<file path="config.mk">
export PLATFORM = ihp-sg13g2
export DESIGN_NAME = core_if_pc_ras_flat
export DESIGN_NICKNAME = d
export VERILOG_FILES = /design/src/rtl/core_if_pc_ras_pkg.sv /design/src/rtl/core_if_pc_ras_if.sv /design/src/rtl/core_if_ras.sv /design/src/rtl/core_if_pc_ras.sv /design/src/flat_wrapper.sv
export SDC_FILE = /design/constraint.sdc
export NUM_CORES = 1
export LEC_CHECK = 0
export BUFFER_PORTS_ARGS = -buffer_cell sg13g2_buf_4
export CAP_MARGIN = 20
export CORE_MARGIN = 17
export CORE_UTILIZATION = 54
export DETAILED_ROUTE_END_ITERATION = 10
export PLACE_DENSITY = 0.79
export SLEW_MARGIN = 5
export SYNTH_ARGS = -nofsm -noshare
export SYNTH_HDL_FRONTEND = slang
export SYNTH_SLANG_ARGS = --single-unit
</file>
<file path="constraint.sdc">
create_clock -name clk -period 2.3 [get_ports clk]
set_input_delay 0.115 -clock clk [delete_from_list [all_inputs] [get_ports clk]]
set_output_delay 0.115 -clock clk [all_outputs]
set_load 0.02 [all_outputs]
</file>
<file path="src/rtl/core_if_pc_ras_pkg.sv">
// Shared constants and types for the IF-stage PC generator.
// Imported by the PC generator top and its return-address stack.
package core_if_pc_ras_pkg;

  localparam int CORE_PC_WIDTH = 32;
  localparam logic [31:0] CORE_PC_RESET_VALUE = 32'h8000_0000;

  typedef enum logic [1:0] {
    SEL_SEQ,
    SEL_BJ,
    SEL_RAS,
    SEL_FLUSH
  } pc_sel_e;

endpackage

</file>
<file path="src/rtl/core_if_pc_ras_if.sv">
// Fetch-request handshake between the PC generator and instruction fetch.
// The PC generator is the master; fetch is the slave.
interface core_if_pc_ras_if #(
  parameter int PC_WIDTH = 32
);

  logic                pc_valid;
  logic                pc_ready;
  logic [PC_WIDTH-1:0] pc_current;

  modport master (
    output pc_valid,
    output pc_current,
    input  pc_ready
  );

  modport slave (
    input  pc_valid,
    input  pc_current,
    output pc_ready
  );

endinterface

</file>
<file path="src/rtl/core_if_ras.sv">
// Circular return-address stack: push, pop, in-place replace, clear.
// Overflow silently overwrites the oldest entry.
module core_if_ras #(
  parameter int DEPTH = 4,
  parameter int W     = 32,
  parameter int CW    = $clog2(DEPTH) + 1
) (
  input  logic          clk,
  input  logic          rst,
  input  logic          push_i,
  input  logic          pop_i,
  input  logic          clear_i,
  input  logic [W-1:0]  data_i,
  output logic [W-1:0]  top_o,
  output logic [CW-1:0] count_o
);

  localparam int PW = $clog2(DEPTH);

  logic [W-1:0]  mem_q [DEPTH];
  logic [PW-1:0] top_q, top_d;
  logic [CW-1:0] cnt_q, cnt_d;
  logic          wr_en;
  logic [PW-1:0] wr_idx;

  always_comb begin
    top_d  = top_q;
    cnt_d  = cnt_q;
    wr_en  = 1'b0;
    wr_idx = top_q;
    if (clear_i) begin
      top_d = '0;
      cnt_d = '0;
    end else if (push_i && pop_i) begin
      // call+ret: target already read from top, swap in the new return
      wr_en = 1'b1;
    end else if (push_i) begin
      top_d  = top_q + PW'(1);
      wr_idx = top_q + PW'(1);
      wr_en  = 1'b1;
      if (cnt_q != CW'(DEPTH))
        cnt_d = cnt_q + CW'(1);
    end else if (pop_i) begin
      top_d = top_q - PW'(1);
      cnt_d = cnt_q - CW'(1);
    end
  end

  always_ff @(posedge clk or posedge rst) begin
    if (rst) begin
      top_q <= '0;
      cnt_q <= '0;
    end else begin
      top_q <= top_d;
      cnt_q <= cnt_d;
    end
  end

  always_ff @(posedge clk) begin
    if (wr_en)
      mem_q[wr_idx] <= data_i;
  end

  assign top_o   = mem_q[top_q];
  assign count_o = cnt_q;

endmodule

</file>
<file path="src/rtl/core_if_pc_ras.sv">
// IF-stage PC generator: flush > RAS pop > offset branch > sequential.
// Holds pc_current under fetch back-pressure.
module core_if_pc_ras
  import core_if_pc_ras_pkg::*;
#(
  parameter int                  PC_WIDTH    = CORE_PC_WIDTH,
  parameter logic [PC_WIDTH-1:0] RESET_PC    = PC_WIDTH'(CORE_PC_RESET_VALUE),
  parameter int                  FETCH_BYTES = 4,
  parameter int                  RAS_DEPTH   = 4,
  parameter int                  CW          = $clog2(RAS_DEPTH) + 1
) (
  input  logic                clk,
  input  logic                rst,
  core_if_pc_ras_if.master    fetch,
  input  logic                pipe_flush_req,
  input  logic [PC_WIDTH-1:0] exu_pipe_flush_pc,
  input  logic                ras_clear,
  input  logic                bj_predict,
  input  logic [PC_WIDTH-1:0] bj_offset,
  input  logic                call_predict,
  input  logic                ret_predict,
  output logic                branch_jump_predict,
  output logic                ras_miss,
  output logic [CW-1:0]       ras_count
);

  logic [PC_WIDTH-1:0] pc_q, pc_d;
  logic                valid_q;
  logic                acc;
  logic                pc_en;
  logic                ras_hit;
  logic                ras_en;
  logic [PC_WIDTH-1:0] ras_top;
  logic [PC_WIDTH-1:0] pc_seq;
  logic [PC_WIDTH-1:0] pc_bj;
  pc_sel_e             sel;

  assign acc     = valid_q & fetch.pc_ready;
  assign pc_en   = acc | pipe_flush_req;
  assign ras_hit = ret_predict & (ras_count != '0);
  assign ras_en  = acc & ~pipe_flush_req;
  assign pc_seq  = pc_q + PC_WIDTH'(FETCH_BYTES);
  assign pc_bj   = pc_q + bj_offset;

  always_comb begin
    sel = SEL_SEQ;
    if (pipe_flush_req)  sel = SEL_FLUSH;
    else if (ras_hit)    sel = SEL_RAS;
    else if (bj_predict) sel = SEL_BJ;
  end

  always_comb begin
    pc_d = pc_seq;
    unique case (sel)
      SEL_FLUSH: pc_d = exu_pipe_flush_pc;
      SEL_RAS:   pc_d = ras_top;
      SEL_BJ:    pc_d = pc_bj;
      SEL_SEQ:   pc_d = pc_seq;
    endcase
  end

  assign branch_jump_predict = (sel == SEL_RAS) | (sel == SEL_BJ);
  assign ras_miss = ras_en & ret_predict & (ras_count == '0);

  // enable flop with async-high reset
  always_ff @(posedge clk or posedge rst) begin
    if (rst)        pc_q <= RESET_PC;
    else if (pc_en) pc_q <= pc_d;
  end

  always_ff @(posedge clk or posedge rst) begin
    if (rst) valid_q <= 1'b0;
    else     valid_q <= 1'b1;
  end

  assign fetch.pc_valid   = valid_q;
  assign fetch.pc_current = pc_q;

  core_if_ras #(
    .DEPTH (RAS_DEPTH),
    .W     (PC_WIDTH),
    .CW    (CW)
  ) u_ras (
    .clk     (clk),
    .rst     (rst),
    .push_i  (ras_en & call_predict),
    .pop_i   (ras_en & ras_hit),
    .clear_i (pipe_flush_req & ras_clear),
    .data_i  (pc_seq),
    .top_o   (ras_top),
    .count_o (ras_count)
  );

endmodule
</file>
<file path="src/flat_wrapper.sv">
// flat-port wrapper written by rule: the top's interface ports become plain ports
module core_if_pc_ras_flat import core_if_pc_ras_pkg::*;
#(
  parameter int                  PC_WIDTH    = CORE_PC_WIDTH,
  parameter logic [PC_WIDTH-1:0] RESET_PC    = PC_WIDTH'(CORE_PC_RESET_VALUE),
  parameter int                  FETCH_BYTES = 4,
  parameter int                  RAS_DEPTH   = 4,
  parameter int                  CW          = $clog2(RAS_DEPTH) + 1
)
  (clk, rst, pipe_flush_req, exu_pipe_flush_pc, ras_clear, bj_predict, bj_offset, call_predict, ret_predict, branch_jump_predict, ras_miss, ras_count, fetch_pc_valid, fetch_pc_current, fetch_pc_ready);
  core_if_pc_ras_if #(.PC_WIDTH(PC_WIDTH)) fetch_i ();
  input  logic clk;
  input  logic rst;
  input  logic pipe_flush_req;
  input  logic [PC_WIDTH-1:0] exu_pipe_flush_pc;
  input  logic ras_clear;
  input  logic bj_predict;
  input  logic [PC_WIDTH-1:0] bj_offset;
  input  logic call_predict;
  input  logic ret_predict;
  output logic branch_jump_predict;
  output logic ras_miss;
  output logic [CW-1:0] ras_count;
  output wire logic [$bits(fetch_i.pc_valid)-1:0] fetch_pc_valid;
  output wire logic [$bits(fetch_i.pc_current)-1:0] fetch_pc_current;
  input wire logic [$bits(fetch_i.pc_ready)-1:0] fetch_pc_ready;
  assign fetch_pc_valid = fetch_i.pc_valid;
  assign fetch_pc_current = fetch_i.pc_current;
  assign fetch_i.pc_ready = fetch_pc_ready;
  core_if_pc_ras #(.PC_WIDTH(PC_WIDTH), .RESET_PC(RESET_PC), .FETCH_BYTES(FETCH_BYTES), .RAS_DEPTH(RAS_DEPTH), .CW(CW)) u_core (.clk(clk), .rst(rst), .fetch(fetch_i), .pipe_flush_req(pipe_flush_req), .exu_pipe_flush_pc(exu_pipe_flush_pc), .ras_clear(ras_clear), .bj_predict(bj_predict), .bj_offset(bj_offset), .call_predict(call_predict), .ret_predict(ret_predict), .branch_jump_predict(branch_jump_predict), .ras_miss(ras_miss), .ras_count(ras_count));
endmodule
</file>
==> metrics, run 1 <==
Fin Hold WS=26.4 ps; CTS Buf Count=49; period utilization=110%; Final Hold Fails=0; Die X=218 um; CTS tree=done; tap cells=0; n_diodes=0; max-fanout violation count=1; Setup crit end kind=register; PD cells=554 mW/mm^2; setup TNS=-1340 ps; Net Sw Frac=27.2%; failing checks=fanout limit, setup timing; gr ovfl total=0; H-tree Lvls=5; Max Cap Viol=0; number of top-level pins=110; most frequent cells in the layout=162 x buf_1, 162 x dfrbpq_1, 145 x o21ai_1, 129 x tiehi, 123 x nor2_1; Max Buffers Root-to-Sink=3; Post-DRT Antenna Nets=0; initial antenna violation count=0; global-route wire length before repair=64,300 um; P_int=9.35 mW; crit path max fanout=5; Pre-antenna DRT Iters=4; Avg WL per Cell=26.6 um; Core Rows=48; Crit path arrival time=2760 ps; largest net degree at the start of global routing=17; status=complete, but fails checks; Final nets=1,607; total power draw=12.8 mW; CTS clk-pin slew, worst paths=30 ps; DRT Wirelength=41,000 um; final setup vio count=8; DP HPWL=30,800 um; Min-Delay Path Class=in2reg; via/cell ratio=6.27; port buffer count=109; die footprint=0.0474 mm^2; Area Overhead vs Synth=26.9%; share of cells above drive strength 1=13.8%; ys flop type=dfrbpq_1; Final min period=2520 ps; static leakage=810 nW; setup repair after global routing missed its margin=true; number of global-route vias before repair=9,731; Worst Setup Start Kind=register; First DRT Iteration DRCs=636; synth warn=1; FF+latch count, synth=166; Peak VDD IR=9.88 mV; setup ws final=-222 ps; initial core utilization=54.8%; Clk network pwr share=23.7%; clock skew=6.64 ps; Rel. slew slack=85.4%; DRC violations left=0; worst slew pin tran=365 ps; CTS Sinks=166; Avg Inst Size Synth=15.8 um^2; Core Area=0.0333 mm^2; Mapped Cells=1,154; crit path kind=reg2reg; Post-Syn Area=0.0182 mm^2; Slew Limit Fails=0; Fmax=0.396 GHz; sequential share of power=47.5%; via count=9,662; Die H=218 um; CP Data Required Time=2540 ps; sw power=3.49 mW; clock root buffer=buf_8; pre-CTS WS=-187 ps; sequential share of the synthesized area=44.6%; Clock Latency Late Sink=370 ps; gpl congestion=0.497; post-synth cell types=37; GRT Overall Usage=11.5%; combinational power share=28.8%
==> path summary, 6_finish.rpt <==
check	startpoint	to	cells after the start	slack, ps
max	u_core.fetch.pc_current[8]	u_core.fetch.pc_current[31]	18	-220
min	bj_offset[0]	u_core.fetch.pc_current[0]	4	30
max reg2reg	u_core.fetch.pc_current[8]	u_core.fetch.pc_current[31]	18	-220
min reg2reg	u_core.u_ras.mem_q[1][31]	u_core.u_ras.mem_q[1][31]	2	280
max in group asynchronous	rst	u_core.u_ras.count_o[0]	4	1640
min in group asynchronous	rst	u_core.fetch.pc_current[27]	2	140
==> flip-flops by register name (all words and copies together) (netlist names) <==
register	count
u_core.fetch.pc_current	32
u_core.u_ras.mem_q	128
u_core.u_ras.count_o	3
u_core.u_ras.top_q	2
u_core.fetch.pc_valid	1
==> per-layer routing <==
layer / up-vias / wire length (um) / track usage (%)
Metal1: 4821 / - / -
Metal2: 4465 / 20300 / 28.3
Metal3: 370 / 18100 / 17.9
Metal4: 6 / 2490 / 0.787
Metal5: - / 32 / 0.0291
==> cells in the mapped netlist (23+ instances only) <==
cell | n | area, um^2
dfrbpq_1 | 166 | 8130
o21ai_1 | 145 | 1320
nor2_1 | 127 | 922
nand2_1 | 120 | 871
a21oi_1 | 105 | 953
buf_1 | 89 | 646
xnor2_1 | 56 | 813
inv_1 | 55 | 299
a22oi_1 | 42 | 456
mux4_1 | 32 | 1220
a21o_1 | 28 | 356
a221oi_1 | 23 | 334
==> power groups by stage <==
stage | Combinational (mW) | Sequential, mW | Clock (mW)
CTS | 3.59 | 6.09 | 3.05
global placement | 3.34 | 6.07 | 0
floorplan | 2.41 | 6.01 | 0
global route | 4.05 | 6.19 | 3.19
detailed placement | 3.44 | 6.11 | 0
finish | 3.69 | 6.10 | 3.05
==> repair_timing <==
item,CTS,global route
gates resized for setup,16,14
setup endpoints to repair,11,34
pin swaps,31,32
hold buffers,10,0
hold endpoints to repair,10,0
gates cloned,0,0
setup buffers,39,12
==> worst max-delay path: stages, from the launching register on <==
cell and delay [ps]:
dfrbpq_2 190, buf_2 80, a22oi_1 100, o21ai_1 140
buf_1 110, nor3_2 100, a221oi_1 100, buf_2 120
a221oi_1 240, nand4_1 230, a221oi_1 220, buf_1 130
o21ai_1 80, nand4_1 70, a22oi_1 120, a21oi_2 120
buf_1 100, a21o_1 110, nor4_2 40
==> through the flow <==
step | cells | area, um^2 | util, %
final | 1540 | 23200 | 69.6
after global routing | 1540 | 23200 | 69.6
after detailed placement | 1427 | 21000 | 63.0
after floorplan | 1282 | 19200 | -
after CTS | 1531 | 23000 | 69.2
after global placement | 1427 | 21000 | 63.0
==> area by class of cell <==
type / instances / area (um^2)
Clock inverter: 6 / 32.7
Clock buffer: 50 / 1510
Inverter: 55 / 299
Multi-Input combinational cell: 831 / 9070
Tie cell: 129 / 936
Timing Repair Buffer: 303 / 3170
Sequential cell: 166 / 8140
Fill cell: 1496 / 10100
==> kinds of logic (layout without fill, tap and decap cells) <==
logic type,count (synthesis),after routing,synth area share [%]
buf+inv,156,414,6.31
compound gates,344,344,18.8
flops,166,166,44.6
mux,49,49,8.38
other cells,1,129,0.0398
simple gates,373,373,16.7
xor+xnor,65,65,5.17
Power figures use the tool's default switching activity.
==> run 2, diff against run 1 <==
--- a/config.mk
+++ b/config.mk
@@ -11,7 +11,7 @@
 export CORE_UTILIZATION = 54
 export DETAILED_ROUTE_END_ITERATION = 10
 export PLACE_DENSITY = 0.79
-export SLEW_MARGIN = 5
+export SETUP_SLACK_MARGIN = 0.5
 export SYNTH_ARGS = -nofsm -noshare
 export SYNTH_HDL_FRONTEND = slang
 export SYNTH_SLANG_ARGS = --single-unit
==> metrics, run 2 (synthesis results as in run 1) <==
Worst Setup Start Kind=register; number of global-route vias before repair=9,715; global-route wire length before repair=64,900 um; Area Overhead vs Synth=32.1%; worst slew pin tran=441 ps; via count=10,100; CP max stage cell=a221oi_1; max reg flops=128; CTS tree=done; GRT Overall Usage=11.5%; setup repair after global routing missed its margin=true; Die H=218 um; die footprint=0.0474 mm^2; Final nets=1,674; tap cells=0; placed cell count=1,447; Peak VDD IR=6.54 mV; fin cells=1,608; gpl congestion=0.518; post-route cell area=0.0241 mm^2; Avg WL per Cell=26.8 um; setup TNS=-438 ps; Clock Latency Late Sink=380 ps; Net Sw Frac=27.5%; Fmax=0.413 GHz; share of cells above drive strength 1=19.8%; clock skew=12.2 ps; PD cells=548 mW/mm^2; status=complete, but fails checks; total power draw=13.2 mW; largest register by flop count=u_core.u_ras.mem_q; number of top-level pins=110; CTS Sinks=166; critical path's most frequent cell=a221oi_1; WL Metal4=2920 um; Crit path arrival time=2660 ps; Max Buffers Root-to-Sink=3; combinational power share=30.5%; gr ovfl total=0; crit path max fanout=5; CTS Buf Count=49; clock root buffer=buf_8; n_diodes=0; initial core utilization=54.8%; First DRT Iteration DRCs=559; max-fanout violation count=1; H-tree Lvls=5; final core utilization=72.4%; Max Cap Viol=0; most frequent cells in the layout=183 x buf_1, 156 x dfrbpq_1, 145 x o21ai_1, 129 x tiehi, 116 x buf_4; CP Data Required Time=2540 ps; DR top layer=Metal4; Rel. slew slack=82.4%; critical path cell sequence=nand2_2, a221oi_1, nor4_2, a221oi_1, buf_2, a221oi_1, buf_2, nand4_1, a221oi_1, buf_2, o21ai_1, buf_1, buf_1, nand3_1, nor2_1, xnor2_1, a21o_1, a22oi_1; pre-CTS WS=-204 ps; static leakage=773 nW; sequential share of power=46.4%; r2r setup slk=-120 ps; Fin Hold WS=16.8 ps; initial antenna violation count=0; Setup crit end kind=register; crit path kind=reg2reg; Metal2 Routed Length=21,700 um; r2r endpoint=u_core.fetch.pc_current[29]; DRC violations left=0; DP HPWL=31,600 um; commonest non-fill, non-tap cell in the layout=buf_1; CTS clk-pin slew, worst paths=30 ps; Min-Delay Path Class=in2reg; Hold Crit Endpoint=u_core.fetch.pc_current[7]; failing checks=fanout limit, setup timing; Pre-antenna DRT Iters=5; P_int=9.57 mW; Placed Area=0.0212 mm^2; Core Area=0.0333 mm^2; Core Rows=48; final setup vio count=6; setup ws final=-123 ps; Slew Limit Fails=0; Post-DRT Antenna Nets=0; worst-case reg-to-reg path depth=18; Final min period=2420 ps; Final Hold Fails=0; Die X=218 um; DRT Wirelength=43,100 um; port buffer count=109; Critical Path Max Stage Delay=240 ps; routed wl Metal3=18,500 um; largest net degree at the start of global routing=17; Clk network pwr share=23.2%; Crit Reg-Reg Startpoint=u_core.fetch.pc_current[2]; Worst Hold Launch=exu_pipe_flush_pc[7]; hold path depth=3; sw power=3.63 mW; via/cell ratio=6.31; period utilization=105%
==> run 2: power by group through the flow <==
stage / clock (mW) / sequential, mW / combinational (mW)
2_1_floorplan: 0 / 6.01 / 2.44
5_1_grt: 3.19 / 6.21 / 4.35
4_1_cts: 3.06 / 6.11 / 3.73
3_5_place_dp: 0 / 6.13 / 3.47
6_report: 3.06 / 6.12 / 4.02
3_3_place_gp: 0 / 6.08 / 3.38
==> run 2: worst max path at each step <==
| stage | slack [ps] | cells past startpoint | endpoint | startpoint |
|---|---|---|---|---|
| final | -120 | 18 | u_core.fetch.pc_current[29] | u_core.fetch.pc_current[2] |
| after global routing | -300 | 18 | u_core.fetch.pc_current[29] | u_core.fetch.pc_current[2] |
| after CTS | 10 | 17 | u_core.fetch.pc_current[31] | u_core.fetch.pc_current[8] |
| after detailed placement | -200 | 14 | u_core.fetch.pc_current[31] | u_core.fetch.pc_current[2] |
| after global placement | -160 | 14 | u_core.fetch.pc_current[31] | u_core.fetch.pc_current[2] |
| after floorplan | 60 | 16 | u_core.fetch.pc_current[30] | u_core.fetch.pc_current[2] |
==> run 2: area by class of cell <==
cell class / instances / area, um^2
Timing Repair Buffer: 370 / 3880
Multi-Input combinational cell: 831 / 9270
Clock inverter: 6 / 32.7
Sequential cell: 166 / 8150
Inverter: 55 / 305
Clock buffer: 51 / 1520
Tie cell: 129 / 936
Fill cell: 1421 / 9170
==> run 2: metal layers <==
metal / vias to the layer above / global-route usage (%)
Metal3: 469 / 18.0
Metal5: - / 0
Metal1: 4952 / -
Metal2: 4725 / 29.0
Metal4: 0 / 0.324
==> run 2: worst max-delay path: cells and delay by family, from the launching register on <==
family / cells / cell delay (ps)
AO/OA/AOI/OAI: 7 / 880
buffers and inverters: 5 / 540
AND/OR/NAND/NOR: 5 / 530
flip-flops: 1 / 210
XOR/XNOR: 1 / 120
==> run 2: timing repair <==
action / CTS / global route
gates cloned: 0 / 0
endpoints found under the setup margin: 109 / 108
pin swaps: 74 / 64
setup buffers: 60 / 37
hold buffers: 6 / 1
hold endpoints to repair: 7 / 1
gates resized for setup: 68 / 57
==> run 3, diff against run 2 <==
--- a/config.mk
+++ b/config.mk
@@ -8,10 +8,11 @@
 export BUFFER_PORTS_ARGS = -buffer_cell sg13g2_buf_4
 export CAP_MARGIN = 20
 export CORE_MARGIN = 17
-export CORE_UTILIZATION = 54
+export CORE_UTILIZATION = 55
 export DETAILED_ROUTE_END_ITERATION = 10
 export PLACE_DENSITY = 0.79
 export SETUP_SLACK_MARGIN = 0.5
 export SYNTH_ARGS = -nofsm -noshare
 export SYNTH_HDL_FRONTEND = slang
+export SYNTH_HIERARCHICAL = 1
 export SYNTH_SLANG_ARGS = --single-unit
==> metrics, run 3 <==
CP top delay family=buffers and inverters; Die H=232 um; WL Metal4=4280 um; tap cells=0; share of cells above drive strength 1=18.2%; Crit path buffers/inverters=20; period utilization=106%; via/cell ratio=6.77; gr ovfl total=0; synth warn=5; ys flop type=dfrbpq_1; Die X=232 um; Rel. slew slack=82.6%; Max Cap Viol=0; clock skew=7.63 ps; Avg Inst Size Synth=15.9 um^2; Crit path arrival time=2670 ps; pre-CTS WS=-94.1 ps; port buffer count=109; Metal2 Routed Length=26,300 um; CP max stage cell=dfrbpq_2; total power draw=11.9 mW; max reg flops=128; CTS tree=done; Area Overhead vs Synth=29.8%; Final min period=2440 ps; Setup crit end kind=register; status=complete, but fails checks; Min-Delay Path Class=in2reg; Core Area=0.0380 mm^2; setup ws final=-140 ps; number of cells on the critical path=28; die footprint=0.0537 mm^2; commonest non-fill, non-tap cell in the layout=buf_1; CTS clk-pin slew, worst paths=30 ps; Peak VDD IR=12.6 mV; Final Hold Fails=0; H-tree Lvls=5; final setup vio count=8; synth top area cells=dfrbpq_1 38%, o21ai_1 6.2%, a221oi_1 5.9%; Post-DRT Antenna Nets=0; crit path max fanout=5; FF+latch count, synth=166; Clock Latency Late Sink=370 ps; Synth top cells by count=166 x dfrbpq_1, 146 x o21ai_1, 92 x nor2_1; worst slew pin tran=436 ps; worst-case reg-to-reg path depth=28; setup repair after global routing missed its margin=true; GRT Overall Usage=12.7%; Final nets=1,962; Core Rows=51; DRC violations left=0; sequential share of the synthesized area=37.8%; CTS Buf Count=49; largest net degree at the start of global routing=17; max-fanout violation count=1; share of the synthesized area in the top cell type=37.8%; initial antenna violation count=0; clock root buffer=buf_8; CTS Sinks=166; global-route wire length before repair=82,100 um; critical path's most frequent cell=buf_1; number of global-route vias before repair=12,000; Pre-antenna DRT Iters=5; failing checks=fanout limit, setup timing; routed wl Metal3=24,100 um; n_diodes=0; Max Buffers Root-to-Sink=3; top-count cell post-synth=dfrbpq_1; number of top-level pins=110; Avg WL per Cell=28.9 um; Critical Path Max Stage Delay=190 ps; crit path kind=reg2reg; Slew Limit Fails=0; gpl congestion=0.494; Mapped Cells=1,352; Worst Setup Start Kind=register; First DRT Iteration DRCs=1,190; via count=12,800; Fmax=0.410 GHz; Fin Hold WS=38.4 ps; DP HPWL=38,700 um; hold path depth=4; DRT Wirelength=54,700 um; CP Data Required Time=2530 ps; PD cells=427 mW/mm^2; static leakage=857 nW; largest register by flop count=u_core/u_ras/mem_q; area leader, netlist=dfrbpq_1; post-synth cell types=36; most frequent cells in the layout=278 x buf_1, 155 x dfrbpq_1, 146 x o21ai_1, 129 x tiehi, 118 x buf_4; initial core utilization=56.5%; Post-Syn Area=0.0215 mm^2
-- run 3: timing repair --
action | in CTS | in global routing
pin swaps | 88 | 92
endpoints found under the hold margin | 1 | 0
gates cloned | 0 | 0
setup endpoints to repair | 142 | 145
setup buffers | 119 | 67
resized for setup | 73 | 62
hold buffers | 1 | 0
-- run 3: layer usage --
layer   GRT usage, %  part of all wire (%)
Metal3          20.1                    44
Metal5             0                  0.14
Metal2          31.7                    48
Metal4         0.388                   7.8
-- run 3: kinds of logic (layout without fill, tap and decap cells) --
| kind of cell | Yosys count | in the layout | share of synthesized area [%] |
|---|---|---|---|
| buf+inv | 181 | 599 | 7.12 |
| simple gates | 428 | 428 | 18.5 |
| xor+xnor | 72 | 72 | 4.86 |
| other cells | 2 | 129 | 0.0675 |
| mux | 98 | 98 | 11.2 |
| flops | 166 | 166 | 37.8 |
| compound gates | 405 | 405 | 20.4 |
-- run 3: power breakdown --
part	switching (mW)	internal (mW)
Clock	0.990	2.08
Sequential	0.470	4.97
Combinational	1.76	1.65
Total	3.21	8.71
-- run 3: worst reg2reg max path: cells and delay by family, from the launching register on --
family | cells | stage delay (ps)
AO/OA/AOI/OAI | 6 | 510
XOR/XNOR | 1 | 130
buffers and inverters | 20 | 1410
flip-flops | 1 | 190
AND/OR/NAND/NOR | 1 | 60
-- run 3: cell type report --
class | count | area (um^2)
fill | 1581 | 10100
sequential | 166 | 8150
multi-input combinational | 1003 | 12100
clock inverter | 6 | 32.7
tie | 129 | 936
inverter | 47 | 261
clock buffer | 52 | 1530
timing repair buffer | 494 | 4910
-- run 3: worst paths after layout --
| check | start | endpoint | slack [ps] |
|---|---|---|---|
| worst max register to register | u_core/fetch.pc_current[1] | u_core/fetch.pc_current[2] | -140 |
| worst max-delay path | u_core/fetch.pc_current[1] | u_core/fetch.pc_current[2] | -140 |
| min in group asynchronous | rst | u_core/u_ras/top_q[0] | 70 |
| worst min-delay path | exu_pipe_flush_pc[5] | u_core/fetch.pc_current[5] | 40 |
| max in group asynchronous | rst | u_core/fetch.pc_current[14] | 1620 |
| worst min register to register | u_core/u_ras/mem_q[3][6] | u_core/u_ras/mem_q[3][6] | 320 |
-- run 3: metrics by stage --
stage / utilization [%] / setup TNS [ps] / instances / instance area (um^2)
global route: 73.4 / -2800 / 1897 / 27900
floorplan: - / -140 / 1479 / 22500
CTS: 71.2 / 0 / 1830 / 27100
finish: 73.4 / -819 / 1897 / 27900
detailed placement: 63.7 / -297 / 1652 / 24200
global placement: 63.7 / -61.4 / 1652 / 24200
